`config.mk`:
```
export PLATFORM = asap7
export DESIGN_NAME = cam_pwr_seq
export DESIGN_NICKNAME = d
export VERILOG_FILES = /design/src/rtl/cam_pwr_pkg.sv /design/src/rtl/cam_pwr_seq_ch.sv /design/src/rtl/cam_pwr_seq.sv
export SDC_FILE = /design/constraint.sdc
export NUM_CORES = 1
export LEC_CHECK = 0
export ABC_AREA = 1
export BUFFER_PORTS_ARGS = -buffer_cell BUFx2_ASAP7_75t_R
export CORE_MARGIN = 1
export CORE_UTILIZATION = 55
export CORNER = TC
export DETAILED_ROUTE_END_ITERATION = 10
export GPL_ROUTABILITY_DRIVEN = 0
export GPL_TIMING_DRIVEN = 0
export PLACE_DENSITY = 0.81
export SLEW_MARGIN = 0
export SYNTH_ARGS = -nofsm -noshare
export SYNTH_HDL_FRONTEND = slang
export SYNTH_SLANG_ARGS = --single-unit
```
`constraint.sdc`:
```
# times in ps, capacitances in fF
create_clock -name clk -period 605 [get_ports clk]
set_clock_uncertainty 20 [all_clocks]
set_input_delay 121 -clock clk [delete_from_list [all_inputs] [get_ports clk]]
set_output_delay 121 -clock clk [all_outputs]
set_load 10 [all_outputs]
```
`src/rtl/cam_pwr_pkg.sv`:
```
// ---------------------------------------------------------------------------
// cam_pwr_pkg
// Shared types and helpers for the multi-channel camera power sequencer.
//   cam_pwr_state_t : per-channel sequencer state
//   us_to_cycles    : converts a microsecond duration into clock cycles,
//                     never returning less than one cycle
// Optional feature macro used by the files importing this package:
//   CAM_STAGGER_EN  (one channel at a time in power-up)
// ---------------------------------------------------------------------------
package cam_pwr_pkg;

    typedef enum logic [2:0] {
        OFF,
        WAIT,
        PWUP,
        RST,
        INIT,
        ON,
        DOWN
    } cam_pwr_state_t;

    // A zero-length phase would make the "leave when counter == T-1"
    // rule meaningless, so very short durations round up to one cycle.
    function automatic longint unsigned us_to_cycles(input int unsigned freq_hz,
                                                     input int unsigned us);
        longint unsigned cycles;
        cycles = 64'(freq_hz / 32'd1_000_000) * 64'(us);
        if (cycles == 64'd0) begin
            cycles = 64'd1;
        end
        return cycles;
    endfunction

endpackage

```
`src/rtl/cam_pwr_seq_ch.sv`:
```
// ---------------------------------------------------------------------------
// cam_pwr_seq_ch
// One camera channel: state machine plus phase counter that walks the
// sensor through power-up, reset, init wait, steady-on and power-down.
// Ports:
//   clk, rst_n      clock, synchronous active-low reset
//   start_grant_i   permission to leave OFF/WAIT for PWUP
//   pwr_req_i       level request, 1 = channel should be running
//   in_slot_o       channel is in PWUP/RST/INIT
//   down_o          channel is in DOWN
//   cam_pwdn_o      sensor PWDN, 1 = powered down
//   cam_rst_n_o     sensor RESETB, 0 = in reset
//   cam_ready_o     channel fully up
// Macro: CAM_STAGGER_EN is handled in the top; this channel simply
// parks in WAIT whenever it wants to start but has no grant.
// ---------------------------------------------------------------------------
module cam_pwr_seq_ch
    import cam_pwr_pkg::*;
#(
    parameter int              CNT_W  = 32,
    parameter longint unsigned T_PWDN = 1,
    parameter longint unsigned T_RST  = 1,
    parameter longint unsigned T_INIT = 1,
    parameter longint unsigned T_OFF  = 1
) (
    input  logic clk,
    input  logic rst_n,
    input  logic start_grant_i,
    input  logic pwr_req_i,
    output logic in_slot_o,
    output logic down_o,
    output logic cam_pwdn_o,
    output logic cam_rst_n_o,
    output logic cam_ready_o
);

    localparam logic [CNT_W-1:0] LAST_PWDN = CNT_W'(T_PWDN - 64'd1);
    localparam logic [CNT_W-1:0] LAST_RST  = CNT_W'(T_RST  - 64'd1);
    localparam logic [CNT_W-1:0] LAST_INIT = CNT_W'(T_INIT - 64'd1);
    localparam logic [CNT_W-1:0] LAST_OFF  = CNT_W'(T_OFF  - 64'd1);

    cam_pwr_state_t   state_q, state_d;
    logic [CNT_W-1:0] cnt_q, cnt_d;
    logic             timed;

    // State and phase counter registers; reset forces OFF even mid-sequence.
    always_ff @(posedge clk) begin
        if (!rst_n) begin
            state_q <= OFF;
            cnt_q   <= '0;
        end else begin
            state_q <= state_d;
            cnt_q   <= cnt_d;
        end
    end

    // Next-state logic, counter update and pin decode. Pins depend only on
    // state_q so there is no combinational path from pwr_req to the sensor.
    // DOWN ignores the request so the sensor always gets its full off time.
    always_comb begin
        state_d     = state_q;
        timed       = 1'b0;
        cam_pwdn_o  = 1'b1;
        cam_rst_n_o = 1'b0;
        cam_ready_o = 1'b0;
        in_slot_o   = 1'b0;
        down_o      = 1'b0;

        case (state_q)
            OFF: begin
                if (pwr_req_i) begin
                    state_d = start_grant_i ? PWUP : WAIT;
                end
            end
            WAIT: begin
                if (!pwr_req_i) begin
                    state_d = OFF;
                end else if (start_grant_i) begin
                    state_d = PWUP;
                end
            end
            PWUP: begin
                timed     = 1'b1;
                in_slot_o = 1'b1;
                if (!pwr_req_i) begin
                    state_d = DOWN;
                end else if (cnt_q == LAST_PWDN) begin
                    state_d = RST;
                end
            end
            RST: begin
                timed      = 1'b1;
                in_slot_o  = 1'b1;
                cam_pwdn_o = 1'b0;
                if (!pwr_req_i) begin
                    state_d = DOWN;
                end else if (cnt_q == LAST_RST) begin
                    state_d = INIT;
                end
            end
            INIT: begin
                timed       = 1'b1;
                in_slot_o   = 1'b1;
                cam_pwdn_o  = 1'b0;
                cam_rst_n_o = 1'b1;
                if (!pwr_req_i) begin
                    state_d = DOWN;
                end else if (cnt_q == LAST_INIT) begin
                    state_d = ON;
                end
            end
            ON: begin
                cam_pwdn_o  = 1'b0;
                cam_rst_n_o = 1'b1;
                cam_ready_o = 1'b1;
                if (!pwr_req_i) begin
                    state_d = DOWN;
                end
            end
            DOWN: begin
                timed  = 1'b1;
                down_o = 1'b1;
                if (cnt_q == LAST_OFF) begin
                    state_d = OFF;
                end
            end
            default: begin
                state_d = OFF;
            end
        endcase

        // Counter restarts on every state entry and only runs in timed phases.
        if (state_d != state_q) begin
            cnt_d = '0;
        end else if (timed) begin
            cnt_d = cnt_q + CNT_W'(1);
        end else begin
            cnt_d = cnt_q;
        end
    end

endmodule

```
`src/rtl/cam_pwr_seq.sv`:
```
// ---------------------------------------------------------------------------
// cam_pwr_seq
// Multi-channel camera power/reset sequencer. Each channel drives its
// sensor's PWDN/RESETB pins through a timed power-up and power-down and
// raises cam_ready once the sensor may be configured over SCCB.
// Ports:
//   clk        system clock
//   rst_n      synchronous active-low reset
//   pwr_req    [N_CAM] level request per channel
//   cam_pwdn   [N_CAM] sensor PWDN, 1 = powered down
//   cam_rst_n  [N_CAM] sensor RESETB, 0 = in reset
//   cam_ready  [N_CAM] channel fully up
//   busy       any channel in PWUP/RST/INIT/DOWN
// Macro: CAM_STAGGER_EN -- when defined, only one channel at a time may be
// in PWUP/RST/INIT; waiting channels start in index order.
// ---------------------------------------------------------------------------
module cam_pwr_seq
    import cam_pwr_pkg::*;
#(
    parameter int unsigned CLK_FREQ_HZ = 50_000_000,
    parameter int          N_CAM       = 1,
    parameter int unsigned PWDN_US     = 1000,
    parameter int unsigned RST_US      = 1000,
    parameter int unsigned INIT_US     = 20000,
    parameter int unsigned OFF_US      = 1000,
    parameter int          CNT_W       = 32
) (
    input  logic             clk,
    input  logic             rst_n,
    input  logic [N_CAM-1:0] pwr_req,
    output logic [N_CAM-1:0] cam_pwdn,
    output logic [N_CAM-1:0] cam_rst_n,
    output logic [N_CAM-1:0] cam_ready,
    output logic             busy
);

    localparam longint unsigned T_PWDN  = us_to_cycles(CLK_FREQ_HZ, PWDN_US);
    localparam longint unsigned T_RST   = us_to_cycles(CLK_FREQ_HZ, RST_US);
    localparam longint unsigned T_INIT  = us_to_cycles(CLK_FREQ_HZ, INIT_US);
    localparam longint unsigned T_OFF   = us_to_cycles(CLK_FREQ_HZ, OFF_US);
    localparam longint unsigned T_LIMIT = 64'd1 << CNT_W;

    // Refuse to build a sequencer whose phase counter cannot reach a phase end.
    if (T_PWDN >= T_LIMIT || T_RST >= T_LIMIT ||
        T_INIT >= T_LIMIT || T_OFF >= T_LIMIT) begin : g_cnt_w_err
        $error("cam_pwr_seq: a phase length does not fit in CNT_W bits");
    end

    if (N_CAM < 1 || N_CAM > 8) begin : g_n_cam_err
        $error("cam_pwr_seq: N_CAM must be in 1..8");
    end

    logic [N_CAM-1:0] startGrant;
    logic [N_CAM-1:0] inSlot;
    logic [N_CAM-1:0] downVec;

`ifdef CAM_STAGGER_EN
    logic [N_CAM-1:0] candidate;
    logic             found;

    // Inrush limiter: a channel sitting in OFF or WAIT with its request high
    // is a candidate; while nobody holds the power-up slot the lowest-index
    // candidate is granted. The slot is released on the edge the holder
    // reaches ON or drops to DOWN, so the next start follows a cycle later.
    always_comb begin
        startGrant = '0;
        found      = 1'b0;
        candidate  = pwr_req & ~inSlot & ~downVec & ~cam_ready;
        if (!(|inSlot)) begin
            for (int i = 0; i < N_CAM; i++) begin
                if (candidate[i] && !found) begin
                    startGrant[i] = 1'b1;
                    found         = 1'b1;
                end
            end
        end
    end
`else
    // Independent channels: every request may start immediately.
    assign startGrant = '1;
`endif

    for (genvar i = 0; i < N_CAM; i++) begin : g_ch
        cam_pwr_seq_ch #(
            .CNT_W  (CNT_W),
            .T_PWDN (T_PWDN),
            .T_RST  (T_RST),
            .T_INIT (T_INIT),
            .T_OFF  (T_OFF)
        ) u_ch (
            .clk           (clk),
            .rst_n         (rst_n),
            .start_grant_i (startGrant[i]),
            .pwr_req_i     (pwr_req[i]),
            .in_slot_o     (inSlot[i]),
            .down_o        (downVec[i]),
            .cam_pwdn_o    (cam_pwdn[i]),
            .cam_rst_n_o   (cam_rst_n[i]),
            .cam_ready_o   (cam_ready[i])
        );
    end

    assign busy = |(inSlot | downVec);

endmodule
```
* Word-level counts from Yosys, hierarchy flattened
Cells that the tools add are included.
** Word-level totals
- Flip-flop bits (word level) :: 35
- Bits in latches :: 0
- Bits in writable memories :: 0
- Memory bits (read-only) :: 0
- Input port bits :: 3
- Output and inout bits :: 4
- Logic and storage cells :: 37
- Memories :: 0
** Cells by class
- Add/subtract/negate cells :: 1
- Multiply operators :: 0
- Divide/modulo/power cells :: 0
- Order comparisons :: 0
- Equality and inequality tests :: 9
- Shift-type cells :: 0
- Mux-type cells :: 17
- Bitwise gates (word level) :: 2
- Reductions and logical operators :: 6
** Operator list (number)
- adder 32 x 1 -> 32 bit, second input constant :: 1
- == test 32 x 16 -> 1 bit, second input constant :: 1
- == test 32 x 20 -> 1 bit, second input constant :: 1
- 2-to-1 mux 3 bit :: 9
- one-hot mux 3 bit (7 select lines) :: 1
- == test 3 bit, second input constant :: 3
- == test 3 x 2 -> 1 bit, second input constant :: 2
- 2-to-1 mux 1 bit :: 6
- OR reduction 3 bit :: 2
- OR reduction 2 bit :: 2
- OR reduction 4 bit :: 1
- == test 3 x 1 -> 1 bit, second input constant :: 1
- zero test 3 bit :: 1
- != test 3 bit :: 1
- 2-to-1 mux 2 bit :: 1
- NOT 1 bit :: 1
- OR 1 bit :: 1

* Longest topological paths before layout
- Depth after elaboration :: 6
- Gate-level depth with buffers :: 13
- Depth with buffers taken out :: 12

* By module
From an unflattened synthesis, not the netlist that was laid out.
** Unflattened totals
- Cells, all modules :: 372
- Area total of the unflattened synthesis :: 44.411 µm²
** Modules (own cells, without submodules)
- cam_pwr_seq_ch :: instances 1, cells an instance 368, area each 44.104 µm², seq. area each 10.206 µm²
- cam_pwr_seq :: instances 1, cells an instance 4, area each 0.306 µm², seq. area each 0.000 µm²

* Worst setup path before layout
OpenSTA, ideal clock, no wires.
- Path kind :: reg2reg
- From :: register g_ch[0].u_ch.state_q[2]
- To :: register g_ch[0].u_ch.cnt_q[0]
- Setup time :: 20.1 ps
- Data arrival time :: 320.8 ps
- Required time :: 564.9 ps
- Path slack :: 244.1 ps
- Stages on the path, launching flop included :: 11
- Path buffers :: 1
- Clock period less this slack :: 360.9 ps
- Path through :: DFFHQNx1 > INVx4 > NAND2x1 > NOR2x1 > INVx1 > OAI21x1 > OAI21x1 > XOR2x2 > NAND2x2 > BUFx12f > NOR2x2
** On the way
- Cells in the longest elaborated chain, start to end :: 5
- Elaborated cells between the ends (all ways) :: 21
- Those cells by class :: 7 x eq/ne; 11 x mux; 3 x reduce/logical
** Ends and longest elaborated chain
- from (decl) :: line cam_pwr_seq_ch.sv:42 : cam_pwr_state_t state_q, state_d;
- from (signal assigned) :: line cam_pwr_seq_ch.sv:52 : state_q <= state_d;
- 2-to-1 mux 3 bit, on equally long branches :: line cam_pwr_seq_ch.sv:108, cam_pwr_seq_ch.sv:87, cam_pwr_seq_ch.sv:97
- 2-to-1 mux 3 bit, on equally long branches :: line cam_pwr_seq_ch.sv:106, cam_pwr_seq_ch.sv:85, cam_pwr_seq_ch.sv:95
- one-hot mux 3 bit (7 select lines) :: line cam_pwr_seq_ch.sv:69 : case (state_q)
- != test 3 bit :: line cam_pwr_seq_ch.sv:133 : if (state_d != state_q) begin
- OR reduction 2 bit (no source line)
- to (signal assigned) :: line cam_pwr_seq_ch.sv:53 : cnt_q <= cnt_d;
- to (decl) :: line cam_pwr_seq_ch.sv:43 : logic [CNT_W-1:0] cnt_q, cnt_d;
Parallel ways exist; a longest one is shown, timed or not.
A chain may end at the register's enable or synchronous reset.

* Final worst setup path
- From :: register g_ch[0].u_ch.state_q[2]
- To :: output busy
** On the way
- Cells in the longest elaborated chain, start to end :: 4
- Elaborated cells between the ends (all ways) :: 8
- Those cells by class :: 4 x eq/ne; 2 x mux; 1 x bitwise; 1 x reduce/logical
** Ends and longest elaborated chain
- == test 3 x 2 -> 1 bit or == test 3 bit (tied branches) :: line cam_pwr_seq_ch.sv:69
- OR reduction 3 bit (no source line)
- 2-to-1 mux 1 bit :: line cam_pwr_seq_ch.sv:69
- OR 1 bit * :: line cam_pwr_seq.sv:103 : assign busy = |(inSlot | downVec);
- to (decl) :: line cam_pwr_seq.sv:34 : output logic busy
Every way passes the cells marked *; elsewhere a longest branch is shown, timed or not.

==> impl_metrics.py <==
metrics = {
    "min_path": {
        "whs_endpoint": "g_ch[0].u_ch.cnt_q[28]",
        "worstHoldPathCells": 2,
        "hold_path_class": "register to register",
        "min_from": "g_ch[0].u_ch.cnt_q[28]",
    },
    "finish": {
        "utilization_pct": 60.9,
        "fillCellCount": 343,
        "final_common_cell": "NOR2x2",
        "drive_above_1_share_pct": 35.3,
        "final_cell_mix": "38 x NOR2x2, 36 x NOR2x1, 35 x NAND2x1, 35 x DFFHQNx1, 30 x INVx1",
        "nets": 302,
        "fin_area_sq_um": 40.5,
        "layoutNonFillerInstCount": 360,
        "antenna_cells": 0,
        "area_delta_synth_final_pct": 7.60,
    },
    "power": {
        "power_density_mw_per_mm2": 3580,
        "p_leak_nw": 35.4,
        "power_mw": 0.145,
        "worst_ir_drop_vdd_mv": 1.05,
    },
    "cts": {
        "htreeDepth": 2,
        "post-cts-setup-buffer-count": 0,
        "root_buffer": "BUFx2",
        "clk_pin_slew_ps": 34,
        "cts_resized": 0,
        "cts_tree": "done",
        "cts.sinks": 35,
        "clkLatencyLatePin_ps": 52,
        "cts_buffers": 5,
        "postCtsHoldBufs": 0,
        "clock_path_buffers": 2,
    },
    "route": {
        "vias": 2134,
        "wirelength_microns": 501,
        "first_iter_violations": 43,
        "drt.antenna.violating_nets": 0,
        "vias_per_cell": 5.93,
        "wl_per_cell_microns": 1.39,
        "firstDrtPassIters": 2,
        "routed-wl-m4_microns": 22,
        "m3RoutedLength_microns": 255,
        "drt-m2-wl_microns": 212,
        "post-route-drc-count": 0,
    },
    "grt": {
        "grt_pass1_vias": 2047,
        "grt_pass1_wl_microns": 861,
        "grt.overflow.total": 0,
        "grt_max_degree": 11,
        "grt_usage_pct": 6.17,
    },
    "worst_setup_path": {
        "path_buf_inv": 3,
        "cp-end-kind": "output pin",
        "cpPeakStageDelay_ps": 91,
        "rrSetupSlack_ps": 227,
        "path_cells": "INVx4 > NAND2x1 > OAI21x1 > INVx3 > BUFx2",
        "cp_max_fo": 8,
        "required_ps": 464,
        "start_kind": "register",
        "critical_path.top_delay_family": "buffers and inverters",
        "slowest_stage": "DFFHQNx1",
        "r2r-end": "g_ch[0].u_ch.cnt_q[15]",
        "worst-endpoint-arrival_ps": 326,
        "crit_type": "register to output pin",
        "rr_worst_depth": 9,
        "r2r_start": "g_ch[0].u_ch.state_q[2]",
    },
    "floorplan": {
        "coreArea_sq_um": 66.5,
        "chipWidth_microns": 10.3,
        "die_h_microns": 10.3,
        "start_util_pct": 56.6,
        "rows": 30,
        "die_area_sq_um": 105,
        "ios": 7,
    },
    "synthesis": {
        "avgSynthCellArea_sq_um": 0.132,
        "synth_seq_cells": 35,
        "syn-num-nets": 289,
        "synth_warnings": 1,
        "ys_types": 29,
        "synth_cells": 286,
        "ys_seq_area_share_pct": 27.1,
        "synth_area_sq_um": 37.6,
    },
    "sta": {
        "finalSetupTns_ps": 0,
        "period_share_pct": 77.1,
        "max_freq_mhz": 2140,
        "max-slew-margin-rel_pct": 67.6,
        "setup_violations": 0,
        "fin_ws_ps": 138,
        "drv_slew": 0,
        "tightestPinTransition_ps": 104,
        "whs_ps": 55.8,
        "rsz0062_at_grt": "no",
        "fin_crit_ps": 467,
        "finalHoldViolations": 0,
    },
    "placed_design": {
        "placed_area_sq_um": 39.8,
        "hpwl_microns": 399,
        "port_buffers": 6,
        "dpl_worst_slack_ps": 201,
        "placed_cells": 352,
    },
    "outcome": {
        "status": "finished, final reports clean",
    },
    "flow_run": {
        "cap_violations": 0,
    },
}
[how the worst max path moves through the flow]
stage | from | end | slack (ps) | cells after the start
CTS | g_ch[0].u_ch.state_q[2] | busy | 138 | 5
global placement | g_ch[0].u_ch.state_q[2] | busy | 203 | 5
global route | g_ch[0].u_ch.state_q[2] | busy | 125 | 5
detailed placement | g_ch[0].u_ch.state_q[2] | busy | 201 | 5
floorplan | g_ch[0].u_ch.state_q[2] | g_ch[0].u_ch.cnt_q[0] | 244 | 10
finish | g_ch[0].u_ch.state_q[2] | busy | 138 | 5
[synth_stat cells]
master | count | area share [%]
NOR3x1 | 2 | 0.85
NAND3x1 | 8 | 3.4
INVx1 | 30 | 3.5
NAND2x1 | 35 | 8.1
AND2x2 | 10 | 2.3
AOI21x1 | 5 | 1.6
INVx2 | 1 | 0.16
OAI21x1 | 9 | 2.8
BUFx12f | 3 | 2.1
NAND3x2 | 1 | 0.78
INVx3 | 2 | 0.39
BUFx6f | 1 | 0.39
NOR2x2 | 38 | 15
XOR2x1 | 2 | 0.93
AO21x1 | 7 | 1.6
OR3x1 | 4 | 0.93
XNOR2x2 | 8 | 3.4
OR4x1 | 3 | 0.81
XNOR2x1 | 1 | 0.47
INVx4 | 1 | 0.23
OA21x2 | 3 | 0.81
AND4x1 | 1 | 0.27
XOR2x2 | 15 | 6.4
DFFHQNx1 | 35 | 27
NAND2x2 | 7 | 2.7
NOR3x2 | 1 | 0.78
AND4x2 | 1 | 0.31
AND3x1 | 16 | 3.7
NOR2x1 | 36 | 8.4
[cells by family after synthesis]
kind of cell | after synthesis | synth area share [%]
AO/OA/AOI/OAI | 24 | 6.78
XOR/XNOR | 26 | 11.2
buffers and inverters | 38 | 6.74
flip-flops | 35 | 27.1
AND/OR/NAND/NOR | 163 | 48.1
[power breakdown]
| part | switching [mW] | total (mW) | internal (mW) |
|---|---|---|---|
| Clock | 0.0232 | 0.0392 | 0.0160 |
| Combinational | 0.0229 | 0.0342 | 0.0112 |
| Sequential | 0.00189 | 0.0714 | 0.0695 |
| Total | 0.0480 | 0.145 | 0.0968 |
[metal layers]
layer / share of wire, % / global-route usage [%]
M7: 0 / 0
M6: 0 / 0
M5: 2.0 / 1.60
M4: 4.4 / 1.65
M3: 51 / 12.3
M2: 42 / 14.3
[area by class of cell]
type                            instances  area [sq um]  share of cell area (%)
Multi-Input combinational cell        213          24.9                    61.5
Sequential cell                        35          10.2                    25.2
Tap cell                               60          1.75                    4.32
Inverter                               34          1.60                    3.96
Buffer                                  4         0.933                    2.31
Clock buffer                            8         0.671                    1.66
Timing Repair Buffer                    6         0.437                    1.08
[sequential cells by signal, indices dropped and copies added, names as in the netlist]
signal,cells
g_ch.u_ch.cnt_q,32
g_ch.u_ch.state_q,3
[worst reg2reg max path, stage by stage, from the launching register on]
cell,delay (ps)
DFFHQNx1,91
INVx4,20
NAND2x1,28
OAI21x1,48
NOR3x2,43
NAND3x2,23
OR3x1,46
OAI21x1,19
NAND2x1,17
NOR2x2,12
Power figures use the tool's default switching activity.
